`config.mk`:
```
export PLATFORM = ihp-sg13g2
export DESIGN_NAME = mode_counter_flat
export DESIGN_NICKNAME = d
export VERILOG_FILES = /design/src/rtl/mode_counter_if.sv /design/src/rtl/mode_counter.sv /design/src/flat_wrapper.sv
export SDC_FILE = /design/constraint.sdc
export NUM_CORES = 1
export LEC_CHECK = 0
export BUFFER_PORTS_ARGS = -buffer_cell sg13g2_buf_1
export CORE_ASPECT_RATIO = 0.9
export CORE_MARGIN = 25
export CORE_UTILIZATION = 45
export DETAILED_ROUTE_END_ITERATION = 8
export PLACE_DENSITY = 0.76
export SETUP_SLACK_MARGIN = 0.5
export SLEW_MARGIN = 20
export SYNTH_ARGS = -nofsm -noshare
export SYNTH_HDL_FRONTEND = slang
export SYNTH_SLANG_ARGS = --single-unit
```
`constraint.sdc`:
```
create_clock -name clk -period 2.1 [get_ports clk]
set_input_delay 0.63 -clock clk [delete_from_list [all_inputs] [get_ports clk]]
set_output_delay 0.63 -clock clk [all_outputs]
set_load 0.1 [all_outputs]
```
`src/rtl/mode_counter_if.sv`:
```
// Bus bundle for mode_counter: control/config in, count and flags out.
// COUNTER_PWM_EN adds the pwm signal to the bundle.
interface mode_counter_if #(
    parameter int unsigned BITS          = 8,
    parameter int unsigned PRESCALE_BITS = 4
);
    logic                     enable;
    logic [1:0]               mode;
    logic [PRESCALE_BITS-1:0] prescale;
    logic                     load;
    logic [BITS-1:0]          load_value;
    logic [BITS-1:0]          compare;
    logic [BITS-1:0]          count;
    logic                     wrap;
    logic                     match;
    logic                     done;
`ifdef COUNTER_PWM_EN
    logic                     pwm;

    modport master (
        output enable, mode, prescale, load, load_value, compare,
        input  count, wrap, match, done, pwm
    );
    modport slave (
        input  enable, mode, prescale, load, load_value, compare,
        output count, wrap, match, done, pwm
    );
`else
    modport master (
        output enable, mode, prescale, load, load_value, compare,
        input  count, wrap, match, done
    );
    modport slave (
        input  enable, mode, prescale, load, load_value, compare,
        output count, wrap, match, done
    );
`endif
endinterface

```
`src/rtl/mode_counter.sv`:
```
// Prescaled BITS-wide counter with up/down/one-shot/triangle modes, load, compare match.
// Optional registered PWM output enabled by defining COUNTER_PWM_EN.
module mode_counter #(
    parameter int unsigned BITS          = 8,
    parameter int unsigned PRESCALE_BITS = 4
) (
    input  logic          clk,
    input  logic          reset_n,
    mode_counter_if.slave bus
);

    localparam logic [1:0] MODE_UP      = 2'b00;
    localparam logic [1:0] MODE_DOWN    = 2'b01;
    localparam logic [1:0] MODE_ONESHOT = 2'b10;
    localparam logic [1:0] MODE_TRI     = 2'b11;

    localparam logic [BITS-1:0]          CNT_ZERO = '0;
    localparam logic [BITS-1:0]          CNT_ONE  = BITS'(1);
    localparam logic [BITS-1:0]          CNT_MAX  = '1;
    localparam logic [PRESCALE_BITS-1:0] PSC_ONE  = PRESCALE_BITS'(1);

    typedef enum logic {
        DIR_UP   = 1'b0,
        DIR_DOWN = 1'b1
    } dir_t;

    logic [PRESCALE_BITS-1:0] r_psc;
    logic [BITS-1:0]          r_count;
    dir_t                     r_dir;
    logic                     r_done;
    logic                     r_wrap;
    logic                     r_match;

    logic [PRESCALE_BITS-1:0] w_psc_nxt;
    logic [BITS-1:0]          w_count_nxt;
    dir_t                     w_dir_nxt;
    logic                     w_done_nxt;
    logic                     w_wrap_nxt;
    logic                     w_match_nxt;
    logic                     w_tick;
    logic                     w_upd;

    // State register; reset is synchronous and discards any pending tick.
    always_ff @(posedge clk) begin
        if (!reset_n) begin
            r_psc   <= '0;
            r_count <= CNT_ZERO;
            r_dir   <= DIR_UP;
            r_done  <= 1'b0;
            r_wrap  <= 1'b0;
            r_match <= 1'b0;
        end else begin
            r_psc   <= w_psc_nxt;
            r_count <= w_count_nxt;
            r_dir   <= w_dir_nxt;
            r_done  <= w_done_nxt;
            r_wrap  <= w_wrap_nxt;
            r_match <= w_match_nxt;
        end
    end

    // Next-state: load beats tick beats hold; >= keeps a lowered prescale from stalling.
    always_comb begin
        w_tick      = bus.enable && (r_psc >= bus.prescale);
        w_psc_nxt   = r_psc;
        w_count_nxt = r_count;
        w_dir_nxt   = r_dir;
        w_done_nxt  = r_done;
        w_wrap_nxt  = 1'b0;
        w_upd       = 1'b0;

        if (bus.load) begin
            w_count_nxt = bus.load_value;
            w_psc_nxt   = '0;
            w_dir_nxt   = DIR_UP;
            w_done_nxt  = 1'b0;
        end else begin
            if (bus.enable) begin
                w_psc_nxt = w_tick ? '0 : r_psc + PSC_ONE;
            end
            if (w_tick) begin
                case (bus.mode)
                    MODE_UP: begin
                        w_count_nxt = r_count + CNT_ONE;
                        w_wrap_nxt  = (r_count == CNT_MAX);
                        w_upd       = 1'b1;
                    end
                    MODE_DOWN: begin
                        w_count_nxt = r_count - CNT_ONE;
                        w_wrap_nxt  = (r_count == CNT_ZERO);
                        w_upd       = 1'b1;
                    end
                    MODE_ONESHOT: begin
                        if (r_count == CNT_MAX) begin
                            w_done_nxt = 1'b1;
                        end else begin
                            w_count_nxt = r_count + CNT_ONE;
                            w_done_nxt  = r_done | (w_count_nxt == CNT_MAX);
                            w_upd       = 1'b1;
                        end
                    end
                    MODE_TRI: begin
                        w_upd = 1'b1;
                        if (r_dir == DIR_UP) begin
                            if (r_count == CNT_MAX) begin
                                w_count_nxt = CNT_MAX - CNT_ONE;
                                w_dir_nxt   = DIR_DOWN;
                                w_wrap_nxt  = 1'b1;
                            end else begin
                                w_count_nxt = r_count + CNT_ONE;
                            end
                        end else begin
                            if (r_count == CNT_ZERO) begin
                                w_count_nxt = CNT_ONE;
                                w_dir_nxt   = DIR_UP;
                                w_wrap_nxt  = 1'b1;
                            end else begin
                                w_count_nxt = r_count - CNT_ONE;
                            end
                        end
                    end
                endcase
            end
        end

        // Match only when a tick actually moves count onto compare.
        w_match_nxt = w_upd && (w_count_nxt == bus.compare);
    end

    assign bus.count = r_count;
    assign bus.wrap  = r_wrap;
    assign bus.match = r_match;
    assign bus.done  = r_done;

`ifdef COUNTER_PWM_EN
    logic r_pwm;

    // PWM tracks the count being written this edge, so it lines up with count.
    always_ff @(posedge clk) begin
        if (!reset_n) begin
            r_pwm <= 1'b0;
        end else begin
            r_pwm <= (w_count_nxt < bus.compare);
        end
    end

    assign bus.pwm = r_pwm;
`endif

endmodule
```
`src/flat_wrapper.sv`:
```
// flat-port wrapper written by rule: the top's interface ports become plain ports
module mode_counter_flat 
#(
    parameter int unsigned BITS          = 8,
    parameter int unsigned PRESCALE_BITS = 4
)
  (clk, reset_n, bus_enable, bus_mode, bus_prescale, bus_load, bus_load_value, bus_compare, bus_count, bus_wrap, bus_match, bus_done);
  mode_counter_if #(.BITS(BITS), .PRESCALE_BITS(PRESCALE_BITS)) bus_i ();
  input  logic clk;
  input  logic reset_n;
  input wire logic [$bits(bus_i.enable)-1:0] bus_enable;
  input wire logic [$bits(bus_i.mode)-1:0] bus_mode;
  input wire logic [$bits(bus_i.prescale)-1:0] bus_prescale;
  input wire logic [$bits(bus_i.load)-1:0] bus_load;
  input wire logic [$bits(bus_i.load_value)-1:0] bus_load_value;
  input wire logic [$bits(bus_i.compare)-1:0] bus_compare;
  output wire logic [$bits(bus_i.count)-1:0] bus_count;
  output wire logic [$bits(bus_i.wrap)-1:0] bus_wrap;
  output wire logic [$bits(bus_i.match)-1:0] bus_match;
  output wire logic [$bits(bus_i.done)-1:0] bus_done;
  assign bus_i.enable = bus_enable;
  assign bus_i.mode = bus_mode;
  assign bus_i.prescale = bus_prescale;
  assign bus_i.load = bus_load;
  assign bus_i.load_value = bus_load_value;
  assign bus_i.compare = bus_compare;
  assign bus_count = bus_i.count;
  assign bus_wrap = bus_i.wrap;
  assign bus_match = bus_i.match;
  assign bus_done = bus_i.done;
  mode_counter #(.BITS(BITS), .PRESCALE_BITS(PRESCALE_BITS)) u_core (.clk(clk), .reset_n(reset_n), .bus(bus_i));
endmodule
```
Word-level counts from Yosys, hierarchy flattened:

Cells that the tools add are included.

* register bits: 16
* bits in latches: 0
* memory bits (writable): 0
* ROM bits: 0
* bits of input ports: 26
* output and inout port bits: 11
* word-level logic and storage cells: 47
* memories: 0

* $add $sub $neg: 3
* multipliers: 0
* div/mod/pow operators: 0
* order comparisons: 1
* eq/ne operators: 6
* shifts and indexed selects: 0
* multiplexer cells: 19
* bitwise operators: 3
* reductions and logical operators: 9

Operator list (number)
* 2-to-1 mux 8 bit: 6
* one-hot mux 8 bit (4 select lines): 1
* == test 8 bit (second input constant): 2
* 2-to-1 mux 1 bit: 9
* adder 8 x 1 -> 8 bit (second input constant): 1
* == test 8 bit: 1
* zero test 8 bit: 1
* subtractor 8 x 1 -> 8 bit (second input constant): 1
* OR reduction 3 bit: 2
* adder 4 x 1 -> 4 bit (second input constant): 1
* == test 2 bit (second input constant): 2
* greater-or-equal comparator 4 bit: 1
* 2-to-1 mux 4 bit: 1
* AND reduction 2 bit: 2
* one-hot mux 1 bit (3 select lines): 1
* == test 2 x 1 -> 1 bit (second input constant): 1
* logical AND 1 bit: 2
* zero test 2 bit: 1
* NOT 1 bit: 2
* one-hot mux 1 bit (2 select lines): 1
* OR reduction 2 bit: 1
* bitwise OR 1 bit: 1

Longest topological paths before layout:

Gate-level depths: netlist of the first run.

* word-level depth: 8
* depth in mapped cells: 9
* mapped depth without buffers: 8

Worst setup path before layout of the first run:

Ideal clock, no wire load.

* path type: register -> register
* start point: register u_core.r_count[4] (netlist: u_core.bus.count[4])
* end point: register u_core.r_match (netlist: u_core.bus.match)
* setup time: 0.139 ns
* arrival time: 1.635 ns
* data required time: 1.961 ns
* slack: 0.326 ns
* stages on the path, launching flop included: 10
* buffers on the path: 1
* clock period less this slack: 1.774 ns
* cell sequence: dfrbpq_1 > buf_8 > nand4_1 > or3_1 > nand3b_1 > o21ai_1 > nor3_1 > nor4_2 > nand3_1 > nor4_1

* longest elaborated chain between the ends: 8
* elaborated cells between the ends (all ways): 17
* those cells by class: add/sub: 2; eq/ne: 2; mux: 11; reduce/logical: 2

Ends and longest elaborated chain
* start, declared: RTL line mode_counter.sv:28 `logic [BITS-1:0] r_count;`
* start signal, assigned: RTL line mode_counter.sv:54 `r_count <= w_count_nxt;`
* adder 8 x 1 -> 8 bit (tied with other cells): RTL line mode_counter.sv:84, mode_counter.sv:97, mode_counter.sv:110
* 2-to-1 mux 8 bit, on equally long branches: RTL line mode_counter.sv:105, mode_counter.sv:113
* 2-to-1 mux 8 bit: RTL line mode_counter.sv:104 `if (r_dir == DIR_UP) begin`
* one-hot mux 8 bit (4 select lines): RTL line mode_counter.sv:82 `case (bus.mode)`
* 2-to-1 mux 8 bit: RTL line mode_counter.sv:81 `if (w_tick) begin`
* 2-to-1 mux 8 bit: RTL line mode_counter.sv:72 `if (bus.load) begin`
* == test 8 bit: RTL line mode_counter.sv:127 `w_match_nxt = w_upd && (w_count_nxt == bus.compare);`
* logical AND 1 bit (*): RTL line mode_counter.sv:127
* end signal, assigned: RTL line mode_counter.sv:58 `r_match <= w_match_nxt;`
* end, declared: RTL line mode_counter.sv:32 `logic r_match;`

Mark *: on every way between the ends. The rest lies on a longest branch, timed or not.
A chain may end at the register's enable or synchronous reset.

Worst setup path after layout of the first run:

* start point: input bus_mode[1]
* end point: register u_core.r_match (netlist: u_core.bus.match)

* longest elaborated chain between the ends: 6
* elaborated cells between the ends (all ways): 13
* those cells by class: eq/ne: 4; mux: 6; reduce/logical: 3

Ends and longest elaborated chain
* start, declared: RTL line flat_wrapper.sv:12 `input wire logic [$bits(bus_i.mode)-1:0] bus_mode;`
* == test 2 bit (tied with other cells): RTL line mode_counter.sv:82
* one-hot mux 8 bit (4 select lines) / OR reduction 3 bit (equally long branches)
* 2-to-1 mux 8 bit / one-hot mux 1 bit (2 select lines) (equally long branches): RTL line mode_counter.sv:81, mode_counter.sv:82
* 2-to-1 mux 8 bit / 2-to-1 mux 1 bit (equally long branches): RTL line mode_counter.sv:72, mode_counter.sv:81
* == test 8 bit / 2-to-1 mux 1 bit (equally long branches): RTL line mode_counter.sv:127, mode_counter.sv:72
* logical AND 1 bit (*): RTL line mode_counter.sv:127

Marked as above.

==> results of run 1 <==
[flip-flops by register name, summed over array words and instances (netlist names)]
| register | cells |
|---|---|
| u_core.bus.wrap | 1 |
| u_core.bus.count | 8 |
| u_core.r_psc | 4 |
| u_core.r_dir | 1 |
| u_core.bus.match | 1 |
| u_core.bus.done | 1 |
[tightest hold or removal path: cells and delay by family, from the launching register on]
| family | cells | cell delay, ns |
|---|---|---|
| DFF | 1 | 0.18 |
| AOI/OAI and AO/OA | 1 | 0.04 |
| and+or+nand+nor | 1 | 0.03 |
[worst paths after layout]
kind | from | endpoint | slack (ns) | depth (start not counted)
setup / recovery | bus_mode[1] | u_core.bus.match | 0.32 | 10
hold / removal | u_core.bus.done | u_core.bus.done | 0.28 | 2
setup reg to reg | u_core.bus.count[3] | u_core.bus.match | 0.33 | 11
hold reg to reg | u_core.bus.done | u_core.bus.done | 0.28 | 2
[power breakdown]
part	switching [uW]	internal [uW]
Sequential	11.6	425
Combinational	122	77.4
Clock	75.7	97.9
Total	209	600
[logic make-up (layout without fill, tap and decap cells)]
logic type                count (synthesis)  count (layout)  synth area share, %
buffers and inverters                    21             103                 7.01
other                                     1              16                0.260
muxes                                     3               3                 2.66
AOI/OAI and AO/OA                        51              51                 18.7
DFF                                      16              16                 28.0
and+or+nand+nor                         115             115                 38.1
xor gates and xnor gates                 10              10                 5.19
[layer usage]
layer | wire length, um | track usage, % | up-vias
Metal1 | - | - | 959
Metal2 | 3780 | 14.7 | 854
Metal3 | 3230 | 9.47 | 110
Metal4 | 590 | 0 | 0
Metal5 | 0 | 0 | -
[stage by stage]
| step | hold WS, ns | power (uW) |
|---|---|---|
| after CTS | 0.285 | 786 |
| after global placement | 0.271 | 602 |
| after detailed placement | 0.274 | 603 |
| after global routing | 0.337 | 844 |
| after floorplan | 0.321 | 566 |
| final | 0.284 | 810 |
[final cells by class]
type / count / area, um^2
fill: 324 / 2170
clock buffer: 7 / 87.1
timing repair buffer: 84 / 797
tie: 16 / 116
inverter: 12 / 65.3
sequential: 16 / 791
multi-input combinational: 179 / 1900
[what timing repair did]
| item | CTS | global route |
|---|---|---|
| pin swaps | 17 | 18 |
| setup buffers | 24 | 11 |
| gates resized for setup | 11 | 27 |
| endpoints found under the setup margin | 7 | 10 |
[cells in the final DEF (no fill, tap or decap), types with 8 or more instances in the layout]
cell / instances
buf_1: 71
nand2_1: 24
a21oi_1: 19
tiehi: 16
o21ai_1: 13
inv_1: 12
dfrbpq_1: 12
and2_1: 11
nor2_1: 10
nand3_1: 9
nand2b_1: 8
nor3_1: 8
==> metrics, run 1 <==
crit-path most repeated cell=nor4_2; Peak VDD IR=3.27 mV; first-pass GRT wire length=11200 um; leakage power total=0.155 uW; fin cells=314; Die Ht=125 um; synthesis-to-layout area growth=34.5%; mapped cell area=2800 um^2; RePlAce Congestion=0.503; Residual DRC=0; Setup WS pre-CTS=0.0783 ns; I/O Pins=37; # nets final=340; setup TNS=0 ns; Final WS setup=0.317 ns; worst-case clock buffer depth=2; core area=5930 um^2; DR WL/cell=24.2 um; largest net degree at the start of global routing=9; n_diodes=0; max-fanout violation count=0; WL final=7600 um; slowest CP cell=or3_1; row count=19; CTS Buf Count=5; PD cells=215 nW/um^2; Period Utilization, post-route=84.9%; CP top delay family=simple AND/OR/NAND/NOR gates; worst-path cell chain=buf_16, nand4_1, or3_1, nand3b_1, buf_1, o21ai_1, nor3_2, nor4_2, nand3_1, nor4_2; max-slew violation count=0; tap cells=0; total track usage=5.89%; synth unique cells=35; post-synth top area share=28.0%; Synth area leaders=dfrbpq_1, nand2_1, a21oi_1, o21ai_1, nor3_1; Setup Skew=0.00353 ns; Syn Area/Cell=12.9 um^2; post-place instance area=3140 um^2; Slew HR=82.6%; Hold Crit Class=reg -> reg; WP buf/inv=2; maxcap violations=0; CTS tree=done; clock latency reported for the late side of the worst-skew pair=0.18 ns; Setup CP Type=in -> reg; Seq/Total Area, Yosys=28.0%; Worst setup SP type=input port; most common cell in the netlist=nand2_1; unrepaired setup endpoints after global routing=yes; initial antenna violation count=0; cells after synthesis=217; CTS Hold Bufs=0; Fmax achieved=561 MHz; Crit path arrival time=1.83 ns; share of cells above drive strength 1=15.0%; DP HPWL=5290 um; Cells after DPL=272; vias in the first global route=1790; Initial Util=47.2%; total global routing overflow=0; Die ar.=16600 um^2; Port-buffer cells=36; H-tree depth=2; minimum clock period=1.78 ns; Critical Path End Type=flip-flop; DR pass1 iterations=4; Clock Pin Slew Worst Setup and Hold Paths=0.04 ns; Worst EP required=2.15 ns; clock sink count=16; 1st-iter DRT viols=206; Syn. warnings=1; final hold vios=0; final setup vio count=0; die width=133 um; crit path max fanout=4; Worst Tran Pin Value=0.435 ns; Routed Antenna Nets=0; top post-synthesis cells by count=nand2_1, a21oi_1, dfrbpq_1; via count=1923; post-DR vias/cell=6.12; status=complete, no violations; CP peak stage delay=0.20 ns; area leader, netlist=dfrbpq_1; Final Util=63.4%; flops & latches, synth=16; root buf cell=buf_4; predominant post-synthesis flop cell=dfrbpq_1; post-route cell area=3760 um^2
(Power assumes the default switching activity.)
==> run 2: changes to the inputs <==
--- a/config.mk
+++ b/config.mk
@@ -10,7 +10,7 @@
 export CORE_MARGIN = 25
 export CORE_UTILIZATION = 45
 export DETAILED_ROUTE_END_ITERATION = 8
-export PLACE_DENSITY = 0.76
+export PLACE_DENSITY = 0.79
 export SETUP_SLACK_MARGIN = 0.5
 export SLEW_MARGIN = 20
 export SYNTH_ARGS = -nofsm -noshare
==> constraint.sdc (replaced) <==
create_clock -name clk -period 1.53 [get_ports clk]
set_input_delay 0.459 -clock clk [delete_from_list [all_inputs] [get_ports clk]]
set_output_delay 0.459 -clock clk [all_outputs]
set_load 0.1 [all_outputs]
==> metrics, run 2 (synthesis results as in run 1) <==
Setup CP Type=in -> reg; Hold Startpoint=u_core.bus.done; final hold vios=0; clock latency reported for the late side of the worst-skew pair=0.19 ns; Setup Skew=0.00110 ns; total global routing overflow=0; total track usage=7.61%; routed length on Metal4=1640 um; Fmax achieved=559 MHz; Worst Hold End=u_core.bus.done; root buf cell=buf_4; die width=133 um; commonest non-fill, non-tap cell in the layout=buf_1; unrepaired setup endpoints after global routing=yes; Slew HR=90.8%; 1st-iter DRT viols=281; Cells after DPL=316; number of flip-flops in the largest register=8; Crit path arrival time=1.83 ns; maxcap violations=0; first-pass GRT wire length=14300 um; Peak VDD IR=3.57 mV; Hold Crit Class=reg -> reg; DR WL/cell=29.1 um; H-tree depth=2; hold depth=2; CP peak stage delay=0.20 ns; Hold WS=0.303 ns; Routed Antenna Nets=0; row count=19; R2R setup slack=-0.23 ns; minimum clock period=1.79 ns; crit path max fanout=4; Critical Path End Type=flip-flop; WP buf/inv=3; clock sink count=16; final setup vio count=7; Port-buffer cells=36; Period Utilization, post-route=117%; CTS Buf Count=5; core area=5930 um^2; max-fanout violation count=0; max-slew violation count=0; Clock Pin Slew Worst Setup and Hold Paths=0.04 ns; Die ar.=16600 um^2; worst-case clock buffer depth=2; Die Ht=125 um; Residual DRC=0; # nets final=399; Worst setup SP type=input port; initial antenna violation count=0; commonest non-fill, non-tap cells in the layout=buf_1, nand2_1, tiehi; Crit Reg-Reg Startpoint=u_core.bus.count[3]; slowest CP cell=nand3b_1; Final WS setup=-0.260 ns; tap cells=0; n_diodes=0; status=complete, but fails checks; CTS tree=done; largest net degree at the start of global routing=9; vias in the first global route=2214; via count=2416; DP HPWL=5990 um; PD cells=263 nW/um^2; setup TNS=-0.833 ns; leakage power total=0.124 uW; CP top delay family=simple AND/OR/NAND/NOR gates; synthesis-to-layout area growth=70.3%; WL Metal3=4240 um; WL final=10900 um; DRT Metal2 WL=4980 um; Crit path depth=11; Initial Util=47.2%; RePlAce Congestion=0.510; share of cells above drive strength 1=26.5%; CTS Hold Bufs=0; Worst EP required=1.57 ns; post-DR vias/cell=6.46; R2R cell count=11; reg-to-reg critical path endpoint=u_core.bus.match; Worst Tran Pin Value=0.230 ns; I/O Pins=37; fin cells=374; DR pass1 iterations=4; worst-path cell chain=buf_16, nand4_1, or3_1, nand3b_1, buf_1, o21ai_1, buf_2, nor2_1, nor4_2, nand3_1, nor4_1; failing checks=negative setup slack; Setup WS pre-CTS=-0.303 ns
[run 2: cell count changes in the layout (fill, tap and decap cells not counted), sizes merged]
cell	previous run	this run
buf	91	151
[run 2: through the flow]
step | power, uW | utilization [%] | area (um^2)
after CTS | 1190 | 75.6 | 4480
after floorplan | 787 | - | 3040
after global routing | 1300 | 80.3 | 4760
final | 1250 | 80.3 | 4760
after global placement | 853 | 59.9 | 3550
after detailed placement | 858 | 59.9 | 3550
[run 2: worst max-delay path by stage]
stage	start	endpoint	slack (ns)
finish	bus_mode[1]	u_core.bus.match	-0.26
global route	bus_mode[1]	u_core.bus.match	-0.29
CTS	bus_mode[1]	u_core.bus.match	0.03
detailed placement	bus_mode[1]	u_core.bus.match	-0.30
global placement	bus_mode[0]	u_core.bus.match	-0.25
floorplan	u_core.bus.count[1]	u_core.bus.match	-0.02
[run 2: worst register-to-register path, stage by stage (launching register included)]
cell      delay (ns)
dfrbpq_2        0.24
buf_4           0.14
nand2_1         0.07
or3_1           0.16
nand3b_1        0.20
buf_1           0.13
o21ai_1         0.05
buf_2           0.13
nor2_1          0.07
nor4_2          0.15
nand3_1         0.14
nor4_1          0.13
[run 2: layer usage]
layer / global-route usage (%) / vias up / part of all wire [%]
Metal3: 11.1 / 222 / 39
Metal4: 1.10 / 4 / 15
Metal1: - / 1081 / -
Metal5: 0 / - / 0.30
Metal2: 19.3 / 1109 / 46
[run 2: area by class of cell]
| cell class | instances | area [um^2] |
|---|---|---|
| tie cells | 16 | 116 |
| repair buffers | 143 | 1670 |
| flip-flops and latches | 16 | 800 |
| clock buffers | 8 | 94.3 |
| multi-input cells | 179 | 2010 |
| fillers | 221 | 1170 |
| inverters | 12 | 65.3 |
[run 2: where the power goes]
group	switching, uW	total [uW]	internal, uW
Clock	110	252	142
Combinational	209	395	186
Sequential	19.3	605	586
Total	338	1250	913
[run 2: what timing repair did]
action / CTS / global route
resized for setup: 77 / 28
pin swaps: 26 / 14
setup buffers: 40 / 10
endpoints found under the setup margin: 27 / 26
==> run 3: changes to the inputs <==
--- a/config.mk
+++ b/config.mk
@@ -5,12 +5,13 @@
 export SDC_FILE = /design/constraint.sdc
 export NUM_CORES = 1
 export LEC_CHECK = 0
+export ABC_AREA = 1
 export BUFFER_PORTS_ARGS = -buffer_cell sg13g2_buf_1
 export CORE_ASPECT_RATIO = 0.9
 export CORE_MARGIN = 25
 export CORE_UTILIZATION = 45
 export DETAILED_ROUTE_END_ITERATION = 8
-export PLACE_DENSITY = 0.79
+export PLACE_DENSITY = 0.77
 export SETUP_SLACK_MARGIN = 0.5
 export SLEW_MARGIN = 20
 export SYNTH_ARGS = -nofsm -noshare
==> constraint.sdc (replaced) <==
create_clock -name clk -period 1.9 [get_ports clk]
set_input_delay 0.57 -clock clk [delete_from_list [all_inputs] [get_ports clk]]
set_output_delay 0.57 -clock clk [all_outputs]
set_load 0.1 [all_outputs]
==> metrics, run 3 <==
DR pass1 iterations=4; flops & latches, synth=16; Setup Skew=0.00467 ns; H-tree depth=2; post-DR vias/cell=5.42; via count=1751; Metal4 Use GR=0%; CTS Buf Count=5; max-slew violation count=0; core area=5390 um^2; first-pass GRT wire length=9010 um; maxcap violations=0; area leader, netlist=dfrbpq_1; largest family of logic cells by synthesized area=simple AND/OR/NAND/NOR gates; CP peak stage delay=0.11 ns; commonest non-fill, non-tap cell in the layout=buf_1; initial antenna violation count=0; Setup CP Type=in -> reg; Fillers=296; minimum clock period=1.61 ns; row count=18; largest net degree at the start of global routing=9; Critical Path End Type=flip-flop; DP HPWL=4730 um; die width=130 um; Residual DRC=0; Cells after DPL=293; DR WL/cell=19.9 um; Port-buffer cells=36; crit-path most repeated cell=nand2_2; Syn Area/Cell=10.9 um^2; root buf cell=buf_4; Initial Util=47.7%; max-fanout violation count=0; clock latency reported for the late side of the worst-skew pair=0.19 ns; post-synth top area share=30.5%; final setup vio count=0; GR Layer Usage Metal2=13.0%; Final WS setup=0.293 ns; Peak VDD IR=4.08 mV; post-synthesis simple-gate area fraction=47.6%; Period Utilization, post-route=84.6%; Crit path arrival time=1.67 ns; PD cells=248 nW/um^2; # nets final=348; Die Ht=122 um; CTS tree=done; crit path max fanout=4; Syn. warnings=1; Synth area leaders=dfrbpq_1, nand2_1, nand3_1, a21oi_1, inv_1; worst-path cell chain=buf_8, inv_4, nor2_2, nor2_2, nand2_2, nand2_2, nand2_2, inv_4, nand2_2, nor2_1, nand2_1, nand2_2, nand2_2, nand2b_1, nand2_2, nor2_2, nand2_2, nor3_2; I/O Pins=37; slowest CP cell=nand2_2; Compound-Gate Fraction of Synth Area=11.4%; XOR/XNOR share of the synthesized area=2.26%; mapped cell area=2570 um^2; most common cell in the netlist=nand2_1; share of cells above drive strength 1=25.1%; Setup WS pre-CTS=0.0855 ns; Final Util=65.3%; Worst Tran Pin Value=0.429 ns; synthesis-to-layout area growth=36.9%; Worst EP required=1.96 ns; 1st-iter DRT viols=123; synth unique cells=21; leakage power total=0.134 uW; final hold vios=0; Most Crowded Layer GR=Metal2; total track usage=4.99%; unrepaired setup endpoints after global routing=yes; WL final=6430 um; Tot Pwr=872 uW; tap cells=0; RePlAce Congestion=0.487; predominant post-synthesis flop cell=dfrbpq_1; Metal3 global-route usage=7.73%; top post-synthesis cells by count=nand2_1, inv_1, nand3_1; Clock Pin Slew Worst Setup and Hold Paths=0.04 ns; Hold Crit Class=reg -> reg; commonest non-fill, non-tap cells in the layout=buf_1, nand2_1, nand2_2; Slew HR=82.9%; fin cells=323; worst-case clock buffer depth=2; Worst setup SP type=input port; Die ar.=15800 um^2; clock sink count=16; cells after synthesis=236; Seq/Total Area, Yosys=30.5%; setup TNS=0 ns; Fmax achieved=622 MHz; n_diodes=0; number of flip-flops in the largest register=8; vias in the first global route=1612; Routed Antenna Nets=0; WP buf/inv=3; CTS Hold Bufs=0; total global routing overflow=0; status=complete, no violations; CP top delay family=simple AND/OR/NAND/NOR gates; mux share of post-synthesis cell area=0%
==> run 3: cell count changes after synthesis, sizes merged, moves of 5 or more <==
cell,delta
a221oi,-5
nor3,-5
nor4,-6
o21ai,-7
and2,-9
a21o,-5
inv,+22
nand3,+18
buf,-6
xor2,-5
nand2,+43
nor2,+14
a22oi,-5
==> run 3: per-layer routing <==
| layer | part of all wire [%] | up-vias | routed length [um] |
|---|---|---|---|
| Metal4 | 6.3 | 2 | 407 |
| Metal5 | 0.062 | - | 4 |
| Metal3 | 40 | 74 | 2570 |
| Metal2 | 54 | 754 | 3450 |
| Metal1 | - | 921 | - |
==> run 3: cells by family after synthesis <==
| kind of cell | after synthesis |
|---|---|
| xor+xnor | 4 |
| compound gates | 32 |
| flops | 16 |
| buf+inv | 37 |
| other cells | 1 |
| simple gates | 146 |
==> run 3: worst paths after layout <==
| path | startpoint | end | slack (ns) | cells past startpoint |
|---|---|---|---|---|
| worst max register to register | u_core.bus.count[0] | u_core.bus.match | 0.39 | 16 |
| worst min-delay path | u_core.bus.done | u_core.bus.done | 0.30 | 2 |
| worst min register to register | u_core.bus.done | u_core.bus.done | 0.30 | 2 |
| worst max-delay path | bus_prescale[2] | u_core.bus.match | 0.29 | 18 |
==> run 3: worst reg2reg max path, stage by stage, from the launching register on <==
cell,delay [ns]
dfrbpq_2,0.24
nand2_2,0.08
nor2_2,0.09
nand3_1,0.11
buf_1,0.11
nor2_2,0.08
buf_2,0.11
a21oi_2,0.07
nand2_2,0.05
nand2_2,0.06
nand2_2,0.04
nor2_2,0.04
nor2_2,0.06
nand2_2,0.05
nor2_2,0.05
nand2_2,0.05
nor3_2,0.08
==> run 3: repair_timing <==
action / in CTS / in global routing
endpoints found under the setup margin: 6 / 8
gates resized for setup: 8 / 42
setup buffers: 7 / 15
pin swaps: 9 / 25
==> run 3: power by group <==
group	switching (uW)	total [uW]	internal (uW)
registers	10.9	481	470
logic	123	189	65.7
clock network	87.8	202	114
==> run 3: cell type report <==
cell class / count / area (um^2) / share of cell area [%]
repair buffers: 67 / 584 / 16.6
flip-flops and latches: 16 / 795 / 22.6
clock buffers: 8 / 94.3 / 2.68
inverters: 34 / 216 / 6.13
tie cells: 16 / 116 / 3.30
multi-input cells: 182 / 1710 / 48.7
==> run 3: per-stage QoR <==
step           cell area, um^2  hold WS (ns)
2_1_floorplan             2740         0.275
3_3_place_gp              3040         0.283
3_5_place_dp              3040         0.294
4_1_cts                   3220         0.305
5_1_grt                   3520         0.329
6_report                  3520         0.301
